### src/rtl/key_event_decoder_pkg.sv
// Shared definitions for key-event consumers on the DE10-Lite design:
// state encodings, 20 MHz timing constants and the event-pulse bundle.
package key_event_decoder_pkg;

    // System clock and the default press timing derived from it.
    localparam int unsigned KEY_CLK_HZ            = 32'd20_000_000;
    localparam int unsigned KEY_LONG_CYCLES       = 32'd20_000_000; // 1 s
    localparam int unsigned KEY_REPEAT_CYCLES     = 32'd4_000_000;  // 200 ms
    localparam int unsigned KEY_CNT_W             = 32'd25;

    // Decoder states. All four 2-bit codes are assigned; the decoder still
    // routes any unexpected value back to KEY_WAIT_REL.
    typedef enum logic [1:0] {
        KEY_WAIT_REL = 2'd0,  // wait for a clean release before accepting presses
        KEY_IDLE     = 2'd1,  // released, waiting for a press
        KEY_PRESSED  = 2'd2,  // pressed, below the long threshold
        KEY_HELD     = 2'd3   // pressed past the long threshold, auto-repeating
    } key_state_e;

    // One-cycle event pulses produced by the decoder.
    typedef struct packed {
        logic press;
        logic rel;
        logic short_rel;
        logic long_hold;
        logic rpt;
    } key_events_t;

    // Map the raw key level onto "pressed", honouring the board polarity.
    function automatic logic key_is_pressed(input logic level, input logic active_low);
        key_is_pressed = active_low ? ~level : level;
    endfunction

    // Largest of two cycle counts; sizes the hold-counter terminal value.
    function automatic int unsigned key_max_cycles(input int unsigned a, input int unsigned b);
        key_max_cycles = (a > b) ? a : b;
    endfunction

endpackage

### src/rtl/key_event_decoder.sv
// Key event decoder: turns a debounced key level into single-cycle press,
// release, short, long and auto-repeat events plus a wrapping press counter.
// A key already held when reset is released is ignored until it is let go.
module key_event_decoder
    import key_event_decoder_pkg::*;
#(
    parameter bit          ACTIVE_LOW    = 1'b1,
    parameter int unsigned CNT_W         = KEY_CNT_W,
    parameter int unsigned LONG_CYCLES   = KEY_LONG_CYCLES,
    parameter int unsigned REPEAT_CYCLES = KEY_REPEAT_CYCLES,
    parameter bit          REPEAT_EN     = 1'b1
) (
    input  logic       clk,
    input  logic       n_rst,
    input  logic       key_in,
    output logic       press_pulse,
    output logic       release_pulse,
    output logic       short_pulse,
    output logic       long_pulse,
    output logic       repeat_pulse,
    output logic       key_held,
    output logic [7:0] press_count
);

    // Terminal counts: the counter runs 0 .. N-1 and is cleared when it hits
    // the terminal value, so it can never exceed max(LONG, REPEAT)-1.
    localparam logic [CNT_W-1:0] LONG_LAST   = CNT_W'(LONG_CYCLES - 32'd1);
    localparam logic [CNT_W-1:0] REPEAT_LAST = CNT_W'(REPEAT_CYCLES - 32'd1);
    localparam logic [CNT_W-1:0] CNT_ONE     = CNT_W'(32'd1);

    logic             pressed_s;

    key_state_e       state_q;
    key_state_e       state_d;
    logic [CNT_W-1:0] cnt_q;
    logic [CNT_W-1:0] cnt_d;
    key_events_t      evt_q;
    key_events_t      evt_d;
    logic             held_q;
    logic             held_d;
    logic [7:0]       count_q;
    logic [7:0]       count_d;

    assign pressed_s = key_is_pressed(key_in, ACTIVE_LOW);

    // Next-state, counter and event decode for the key FSM.
    always_comb begin
        state_d = state_q;
        cnt_d   = cnt_q;
        evt_d   = '0;
        held_d  = 1'b0;
        count_d = count_q;

        case (state_q)
            KEY_WAIT_REL: begin
                cnt_d = '0;
                if (!pressed_s) begin
                    state_d = KEY_IDLE;
                end else begin
                    state_d = KEY_WAIT_REL;
                end
            end

            KEY_IDLE: begin
                cnt_d = '0;
                if (pressed_s) begin
                    state_d     = KEY_PRESSED;
                    evt_d.press = 1'b1;
                    held_d      = 1'b1;
                    count_d     = count_q + 8'd1;
                end else begin
                    state_d = KEY_IDLE;
                end
            end

            KEY_PRESSED: begin
                // key_held stays high through the release cycle itself.
                held_d = 1'b1;
                if (!pressed_s) begin
                    // Release wins over a coincident long threshold.
                    state_d         = KEY_IDLE;
                    evt_d.rel       = 1'b1;
                    evt_d.short_rel = 1'b1;
                    cnt_d           = '0;
                end else if (cnt_q == LONG_LAST) begin
                    state_d         = KEY_HELD;
                    evt_d.long_hold = 1'b1;
                    cnt_d           = '0;
                end else begin
                    cnt_d = cnt_q + CNT_ONE;
                end
            end

            KEY_HELD: begin
                held_d = 1'b1;
                if (!pressed_s) begin
                    // Release wins over a coincident repeat tick.
                    state_d   = KEY_IDLE;
                    evt_d.rel = 1'b1;
                    cnt_d     = '0;
                end else if (cnt_q == REPEAT_LAST) begin
                    // Wrap even with repeat disabled so the counter never overflows.
                    evt_d.rpt = REPEAT_EN;
                    cnt_d     = '0;
                end else begin
                    cnt_d = cnt_q + CNT_ONE;
                end
            end

            default: begin
                state_d = KEY_WAIT_REL;
                cnt_d   = '0;
            end
        endcase
    end

    // FSM state and hold counter registers.
    always_ff @(posedge clk or negedge n_rst) begin
        if (!n_rst) begin
            state_q <= KEY_WAIT_REL;
            cnt_q   <= '0;
        end else begin
            state_q <= state_d;
            cnt_q   <= cnt_d;
        end
    end

    // Registered event pulses and key_held level.
    always_ff @(posedge clk or negedge n_rst) begin
        if (!n_rst) begin
            evt_q  <= '0;
            held_q <= 1'b0;
        end else begin
            evt_q  <= evt_d;
            held_q <= held_d;
        end
    end

    // Wrapping count of accepted presses.
    always_ff @(posedge clk or negedge n_rst) begin
        if (!n_rst) begin
            count_q <= 8'd0;
        end else begin
            count_q <= count_d;
        end
    end

    assign press_pulse   = evt_q.press;
    assign release_pulse = evt_q.rel;
    assign short_pulse   = evt_q.short_rel;
    assign long_pulse    = evt_q.long_hold;
    assign repeat_pulse  = evt_q.rpt;
    assign key_held      = held_q;
    assign press_count   = count_q;

endmodule

### config.mk
export PLATFORM = ihp-sg13g2
export DESIGN_NAME = key_event_decoder
export DESIGN_NICKNAME = d
export VERILOG_FILES = /design/src/rtl/key_event_decoder_pkg.sv /design/src/rtl/key_event_decoder.sv
export SDC_FILE = /design/constraint.sdc
export NUM_CORES = 1
export LEC_CHECK = 0
export BUFFER_PORTS_ARGS = -buffer_cell sg13g2_buf_2
export CAP_MARGIN = 0
export CORE_UTILIZATION = 46
export DETAILED_ROUTE_END_ITERATION = 10
export GPL_TIMING_DRIVEN = 1
export PLACE_DENSITY = 0.67
export SLEW_MARGIN = 10
export SYNTH_ARGS = -nofsm -noshare
export SYNTH_HDL_FRONTEND = slang
export SYNTH_SLANG_ARGS = --single-unit
export TNS_END_PERCENT = 1
### constraint.sdc
create_clock -name clk -period 1.4 [get_ports clk]
set_input_delay 0.14 -clock clk [delete_from_list [all_inputs] [get_ports clk]]
set_output_delay 0.14 -clock clk [all_outputs]
set_load 0.1 [all_outputs]
==> out/qor.yml, run 1 <==
outcome:
  status: "completed"
pwr:
  comb_power_share_pct: 15.5
  power_leakage_nw: 225
  swShare_pct: 24.1
  power_density_nw_per_um2: 705
  seqPwrFrac_pct: 65.4
  vdd_drop_max_uv: 2310
  clockPowerShare_pct: 19.1
  p_sw_w: 0.000642
  p_int_w: 0.00203
critical_path:
  critPathMaxFanout: 6
  cp.required_ns: 1.50
  path_class: "flop to flop"
  cp-startpoint: "cnt_q[15]"
  reg2reg_slack_ns: 0.11
  end_kind: "flop"
  r2r_end: "cnt_q[16]"
  arrival_ns: 1.39
  r2r_cells: 5
  critPathLaunchType: "flop"
  endpoint: "cnt_q[16]"
  r2r_start: "cnt_q[15]"
logic_synthesis:
  synthDominantCellAreaShare_pct: 59.1
  yosysMostFrequentCell: "dfrbpq_1"
  yosys_warnings: 1
  syn_area_per_cell_um2: 19.3
  synth_flop_cell: "dfrbpq_1"
  synth_common_cells: "41 x dfrbpq_1, 30 x nor2_1, 18 x xor2_1"
  yosysTopAreaCell: "dfrbpq_1"
  synth_cells: 176
  syn_area_um2: 3400
  synth_area_leaders: "dfrbpq_1 59%, xor2_1 7.7%, nor2_1 6.4%"
  syn-num-nets: 179
  yosysUniqueCellTypes: 20
  synth-seq-cells: 41
  yosysSeqAreaShare_pct: 59.1
die:
  die-height_um: 121
  dieWidth_um: 121
  die_area_um2: 14600
  coreArea_um2: 7110
  start_util_pct: 47.8
  n_tap_cell: 0
  io_pins: 17
  fp-row-count: 22
timing:
  hold_viol_final: 0
  skew_ns: 0.00578
  drv_slew: 0
  drv_fanout: 0
  max_freq_mhz: 776
  setup_viol: 0
  fin_crit_ns: 1.29
  slew_headroom_pct: 89.1
  finalCritPeriodShare_pct: 92.0
  fin_setup_tns_ns: 0
  rsz0062_at_grt: "false"
  worst_pin_slew_ns: 0.273
global_routing:
  use_metal3_pct: 7.67
  gr-usage-all-layers_pct: 5.36
  grtUsagemetal2_pct: 14.6
  top_usage_layer: "Metal2"
  grt_pass1_wl_um: 8430
  grt_max_degree: 9
  grt.overflow.total: 0
  grt_pass1_vias: 1372
  antenna_found_initial: 0
  metal4_usage_pct: 0
route:
  final_antenna_net_count: 0
  dr.pass1.iters: 4
  viasPerCell: 6.10
  wl_per_cell_um: 23.6
  drt_iter0_markers: 92
  route.detailed.drc: 0
  finalWirelength_um: 5190
  vias: 1341
clocking:
  cts_tree: "done"
  path_clk_slew_ns: 0.05
  clock-sinks: 41
  cts_root_buf: "buf_4"
  cts-htree-levels: 3
  clk_latency_ns: 0.23
  numCtsBuffers: 9
  clock_path_buffers: 2
placement:
  placed_cell_area_um2: 3610
  dp_hpwl_um: 3940
  place.gp.congestion: 0.455
  numPortBuffers: 16
hold_path:
  hp-class: "input port to flop"
layout:
  drive_gt1_share_pct: 13.6
  nFillCells: 381
  final_util_pct: 53.3
  area_growth_pct: 11.4
  nNetsFinal: 218
  design_area_um2: 3790
  antennaDiodeCount: 0
flow_run:
  maxCapViolations: 0
==> area by class of cell <==
class                      count  area (um2)  area share (%)
clock inverter                 7        38.1            1.01
inverter                       3        16.3           0.431
sequential                    41        2010            53.0
timing repair buffer          31         258            6.80
multi-input combinational    129        1340            35.3
clock buffer                   9         131            3.45
==> worst max-delay path, cell delays in order, from the launching register on <==
cell and delay, ns:
dfrbpq_1 0.23, or4_1 0.22, nor4_1 0.25, nand4_1 0.21, nand3_1 0.17, nor2_1 0.08
==> through the flow <==
step           setup slack (ns)  std cells  hold slack (ns)  total power [W]
2_1_floorplan            0.0620        176            0.196          0.00208
3_3_place_gp              0.147        203            0.269          0.00218
3_5_place_dp              0.110        203            0.285          0.00218
4_1_cts                  0.0912        219           0.0639          0.00270
5_1_grt                 0.00253        220           0.0548          0.00277
6_report                  0.112        220           0.0747          0.00267
==> sequential cells by signal, indices dropped and copies added, names as in the netlist <==
name,flops
cnt_q,25
press_count,8
state_q,2
key_held,1
long_pulse,1
press_pulse,1
release_pulse,1
repeat_pulse,1
short_pulse,1
==> cells in the final DEF, fill, tap and decap left out, drive strengths merged <==
| cell | netlist | layout |
|---|---|---|
| a21o | 1 | 1 |
| dfrbpq | 41 | 41 |
| and3 | 2 | 2 |
| nor2 | 30 | 30 |
| nand2 | 15 | 15 |
| nor4 | 4 | 4 |
| xnor2 | 14 | 14 |
| nand3 | 11 | 11 |
| buf | 3 | 40 |
| and2 | 3 | 3 |
| or4 | 1 | 1 |
| xor2 | 18 | 18 |
| nand2b | 7 | 7 |
| nor2b | 3 | 3 |
| nor3 | 7 | 7 |
| nand4 | 13 | 13 |
| inv | 3 | 10 |
==> power groups by stage <==
stage | sequential (W) | combinational, W | clock, W
after global placement | 0.00176 | 0.000416 | 0
after floorplan | 0.00202 | 0.0000558 | 0
final | 0.00175 | 0.000414 | 0.000509
after global routing | 0.00175 | 0.000435 | 0.000578
after detailed placement | 0.00177 | 0.000418 | 0
after CTS | 0.00175 | 0.000420 | 0.000530
==> kinds of logic (layout without fill, tap and decap cells) <==
family	Yosys count	after routing	share of synthesized area [%]
and+or+nand+nor	96	96	25.3
buffers and inverters	6	50	1.60
xor gates and xnor gates	32	32	13.7
DFF	41	41	59.1
AOI/OAI and AO/OA	1	1	0.374
==> worst min-delay path by stage <==
stage                    from  slack [ns]  cells after the start              to
3_3_place_gp   press_count[7]        0.27                      1  press_count[7]
5_1_grt                key_in        0.05                      2      state_q[1]
3_5_place_dp   press_count[7]        0.29                      1  press_count[7]
4_1_cts                key_in        0.06                      2      state_q[1]
6_report               key_in        0.07                      2      state_q[1]
2_1_floorplan          key_in        0.20                      1      state_q[1]
==> layer usage <==
layer | part of all wire (%) | wire length (um)
Metal2 | 59 | 3080
Metal5 | 0 | 0
Metal4 | 1.3 | 65
Metal3 | 39 | 2040
==> what timing repair did <==
| action | in CTS | in global routing |
|---|---|---|
| hold buffers | 0 | 0 |
| endpoints found under the hold margin | 0 | 0 |
| gates resized for setup | 0 | 1 |
| setup endpoints to repair | 0 | 6 |
| setup buffers | 0 | 1 |
No activity file was read; power rests on OpenSTA's default activity.
==> inputs of run 2 (changes only) <==
--- a/config.mk
+++ b/config.mk
@@ -11,6 +11,7 @@
 export DETAILED_ROUTE_END_ITERATION = 10
 export GPL_TIMING_DRIVEN = 1
 export PLACE_DENSITY = 0.67
+export RECOVER_POWER = 25
 export SLEW_MARGIN = 10
 export SYNTH_ARGS = -nofsm -noshare
 export SYNTH_HDL_FRONTEND = slang
==> run 2 against run 1 <==
Compared with the run above: utilization is 0.051 points lower; combinational power hardly changed; maximum frequency hardly changed; non-clock buffer count stayed put; sequential share of layout area is 0.051 points higher; critical endpoint unchanged.
==> out/qor.yml, run 2 (synthesized netlist as in run 1, its figures left out) <==
clocking:
  cts_root_buf: "buf_4"
  clock-sinks: 41
  clock_path_buffers: 2
  numCtsBuffers: 9
  path_clk_slew_ns: 0.05
  clk_latency_ns: 0.23
  cts_tree: "done"
  cts-htree-levels: 3
  cts_hold_buffers: 0
layout:
  final_common_cell: "dfrbpq_1"
  antennaDiodeCount: 0
  layout_common_cells: "41 x dfrbpq_1, 30 x nor2_1, 18 x xor2_1, 16 x buf_2"
  design_area_um2: 3780
  largest_reg_flops: 25
  nNetsFinal: 218
  regMostFlops: "cnt_q"
  drive_gt1_share_pct: 12.7
  area_growth_pct: 11.3
route:
  viasPerCell: 6.10
  route.detailed.drc: 0
  final_antenna_net_count: 0
  drt_iter0_markers: 92
  route.metal4.wl_um: 65
  finalWirelength_um: 5180
  dr.pass1.iters: 4
  wl_per_cell_um: 23.5
  wl_metal2_um: 3070
  vias: 1341
  wl_metal3_um: 2040
pwr:
  vdd_drop_max_uv: 2300
  power_density_nw_per_um2: 705
  power_w: 0.00267
  power_leakage_nw: 225
critical_path:
  reg2reg_slack_ns: 0.11
  end_kind: "flop"
  path_class: "flop to flop"
  endpoint: "cnt_q[16]"
  critPathLaunchType: "flop"
  r2r_start: "cnt_q[15]"
  cp-startpoint: "cnt_q[15]"
  arrival_ns: 1.39
  r2r_end: "cnt_q[16]"
  r2r_cells: 5
  cp.required_ns: 1.50
  critPathMaxFanout: 6
die:
  die-height_um: 121
  dieWidth_um: 121
  die_area_um2: 14600
  start_util_pct: 47.8
  fp-row-count: 22
  n_tap_cell: 0
  coreArea_um2: 7110
  io_pins: 17
placement:
  numPortBuffers: 16
  dp_hpwl_um: 3940
  place_ws_ns: 0.110
  place.gp.congestion: 0.455
  placed_cell_area_um2: 3610
timing:
  fin_crit_ns: 1.29
  fin_setup_tns_ns: 0
  drv_slew: 0
  hold_viol_final: 0
  worst_pin_slew_ns: 0.273
  drv_fanout: 0
  finalCritPeriodShare_pct: 92.0
  setup_viol: 0
  slew_headroom_pct: 89.1
  skew_ns: 0.00578
  rsz0062_at_grt: "false"
  max_freq_mhz: 776
  timing.final.ws_setup_ns: 0.112
global_routing:
  antenna_found_initial: 0
  grt_max_degree: 9
  gr-usage-all-layers_pct: 5.36
  grt_pass1_vias: 1372
  grt_pass1_wl_um: 8430
  grt.overflow.total: 0
hold_path:
  hp-class: "input port to flop"
outcome:
  status: "completed"
flow_run:
  maxCapViolations: 0
run 2: cell count changes in the layout (fill, tap and decap cells not counted):
cell   change
buf_1      +2
buf_2      -2
run 2: worst min-delay path by stage:
stage | startpoint | to | slack (ns) | cells past startpoint
3_5_place_dp | press_count[7] | press_count[7] | 0.29 | 1
2_1_floorplan | key_in | state_q[1] | 0.20 | 1
3_3_place_gp | press_count[7] | press_count[7] | 0.27 | 1
4_1_cts | key_in | state_q[1] | 0.06 | 2
6_report | key_in | state_q[1] | 0.07 | 2
5_1_grt | key_in | state_q[1] | 0.05 | 2
run 2: repair_timing:
item | CTS | global route
endpoints found under the hold margin | 0 | 0
setup buffers | 0 | 1
setup endpoints to repair | 0 | 6
gates resized for setup | 0 | 1
run 2: through the flow:
step           util, %  std cells  hold slack, ns
5_1_grt           53.2        220          0.0548
3_3_place_gp      50.8        203           0.269
2_1_floorplan        -        176           0.196
6_report          53.2        220          0.0746
3_5_place_dp      50.8        203           0.285
4_1_cts           53.2        219          0.0639
run 2: final cells by class:
cell class / count / area, um2
Sequential cell: 41 / 2010
Clock inverter: 7 / 38.1
Multi-Input combinational cell: 129 / 1340
Inverter: 3 / 16.3
Fill cell: 381 / 3320
Timing Repair Buffer: 31 / 254
Clock buffer: 9 / 131
run 2: critical path, stage by stage (launching register included):
cell and delay (ns):
dfrbpq_1 0.23, or4_1 0.22, nor4_1 0.25, nand4_1 0.21
nand3_1 0.17, nor2_1 0.08
run 2: per-layer routing:
layer   track usage [%]  vias up  share of wire, %
Metal4                0        0               1.3
Metal2             14.6      612                59
Metal3             7.67       20                39
Metal5                0        -                 0
Metal1                -      709                 -
run 2: where the power goes:
group / internal (W) / total, W / switching (W)
clock network: 0.000251 / 0.000509 / 0.000258
registers: 0.00169 / 0.00175 / 0.0000539
logic: 0.0000831 / 0.000413 / 0.000330
==> inputs of run 3 (changes only) <==
==> constraint.sdc (replaced) <==
create_clock -name clk -period 1.4 [get_ports clk]
set_input_delay 0.07 -clock clk [delete_from_list [all_inputs] [get_ports clk]]
set_output_delay 0.07 -clock clk [all_outputs]
set_load 0.1 [all_outputs]
==> run 3 against run 2 <==
Compared with the run above: total power rose by 0.32%; non-clock buffer count increased by 2; via count increased by 0.30%; register-to-register slack improved by 0.05 ns; combinational power is essentially flat; sequential power is essentially flat; worst setup slack better by 0.046 ns; final cell count rose by 0.91%; first-iteration DRC count rose by 29%; critical path type unchanged; largest power group unchanged.
==> out/qor.yml, run 3 (synthesized netlist as in run 1, its figures left out) <==
outcome:
  status: "completed"
pwr:
  power_density_nw_per_um2: 701
  comb_power_share_pct: 15.4
  seqPwrFrac_pct: 65.2
  clockPowerShare_pct: 19.4
  vdd_drop_max_uv: 3480
  swShare_pct: 24.3
  power_leakage_nw: 219
  p_int_w: 0.00203
  p_sw_w: 0.000649
placement:
  placed_cell_area_um2: 3610
  place.gp.congestion: 0.456
  numPortBuffers: 16
  dp_hpwl_um: 3890
  place_ws_ns: 0.0935
timing:
  fin_setup_tns_ns: 0
  timing.hold.ws_ns: 0.161
  timing.final.ws_setup_ns: 0.158
  worst_pin_slew_ns: 0.263
  drv_fanout: 0
  hold_viol_final: 0
  rsz0062_at_grt: "false"
  finalCritPeriodShare_pct: 88.7
  skew_ns: 0.00363
  setup_viol: 0
  fin_crit_ns: 1.24
  max_freq_mhz: 805
  slew_headroom_pct: 89.5
  drv_slew: 0
clocking:
  clock-sinks: 41
  clk_latency_ns: 0.22
  cts_root_buf: "buf_4"
  numCtsBuffers: 9
  cts_tree: "done"
  path_clk_slew_ns: 0.04
  clock_path_buffers: 2
  cts-htree-levels: 3
layout:
  largest_reg_flops: 25
  nNetsFinal: 220
  layout_common_cells: "41 x dfrbpq_1, 30 x nor2_1, 18 x xor2_1, 17 x buf_2"
  final_util_pct: 53.8
  area_growth_pct: 12.4
  regMostFlops: "cnt_q"
  drive_gt1_share_pct: 13.5
  antennaDiodeCount: 0
  register_area_um2: 2010
  design_area_um2: 3820
  final_common_cell: "dfrbpq_1"
  nFillCells: 407
  multi_input_area_um2: 1350
global_routing:
  antenna_found_initial: 0
  grt_pass1_vias: 1408
  grt_pass1_wl_um: 8710
  grt.overflow.total: 0
  gr-usage-all-layers_pct: 5.50
  grt_max_degree: 9
critical_path:
  r2r_start: "cnt_q[15]"
  critPathMaxFanout: 6
  cpPeakStageDelay_ns: 0.23
  path_class: "flop to flop"
  cp.required_ns: 1.51
  path_cells: "or4_1 > nor4_2 > nand4_1 > nand3_1 > nor2_1"
  cp-startpoint: "cnt_q[15]"
  critPathLaunchType: "flop"
  slowest_stage: "dfrbpq_1"
  arrival_ns: 1.35
  end_kind: "flop"
route:
  route.detailed.drc: 0
  wl_metal2_um: 2960
  route.metal4.wl_um: 168
  wl_metal3_um: 2060
  finalWirelength_um: 5190
  dr.pass1.iters: 4
  vias: 1345
  final_antenna_net_count: 0
  viasPerCell: 6.06
  drt_iter0_markers: 119
  wl_per_cell_um: 23.4
die:
  io_pins: 17
  coreArea_um2: 7110
  fp-row-count: 22
  n_tap_cell: 0
  dieWidth_um: 121
  start_util_pct: 47.8
  die-height_um: 121
  die_area_um2: 14600
flow_run:
  maxCapViolations: 0
hold_path:
  hp-class: "input port to asynchronous set/reset pin"
## run 3: changes by cell type in the layout (fill, tap and decap cells not counted), sizes merged
cell,previous run,this run
buf,40,41
dlygate4sd3,0,1
## run 3: worst paths after layout
check / end / slack, ns / cells after the start
worst max-delay path: cnt_q[21] / 0.16 / 5
worst min-delay path: cnt_q[18] / 0.16 / 1
worst max register to register: cnt_q[21] / 0.16 / 5
worst min register to register: press_count[2] / 0.29 / 1
max in group asynchronous: cnt_q[20] / 0.95 / 2
min in group clk: press_count[2] / 0.29 / 1
## run 3: cell type report
| type | count | area share, % |
|---|---|---|
| inverters | 3 | 0.428 |
| flip-flops and latches | 41 | 52.6 |
| clock inverters | 7 | 0.998 |
| repair buffers | 33 | 7.32 |
| clock buffers | 9 | 3.42 |
| multi-input cells | 129 | 35.2 |
## run 3: power by group through the flow
| stage | sequential [W] | combinational, W | clock (W) |
|---|---|---|---|
| after CTS | 0.00175 | 0.000420 | 0.000535 |
| after floorplan | 0.00202 | 0.0000558 | 0 |
| after global routing | 0.00175 | 0.000433 | 0.000585 |
| final | 0.00175 | 0.000412 | 0.000519 |
| after global placement | 0.00176 | 0.000416 | 0 |
| after detailed placement | 0.00177 | 0.000418 | 0 |
## run 3: per-stage QoR
step	cells	power, W
finish	222	0.00268
global route	222	0.00277
CTS	220	0.00270
detailed placement	203	0.00218
global placement	203	0.00218
floorplan	176	0.00208
## run 3: critical path, delay by kind of cell (launching register included)
kind	cells	cell delay [ns]
simple gates	5	0.89
flops	1	0.23
## run 3: timing repair
action,CTS,global route
gates resized for setup,0,2
endpoints found under the setup margin,0,7
hold buffers,1,0
setup buffers,0,2
hold endpoints to repair,1,0
## run 3: per-layer routing
layer / part of all wire, % / GRT usage, %
Metal5: 0 / 0
Metal4: 3.2 / 0
Metal3: 40 / 8.07
Metal2: 57 / 14.7
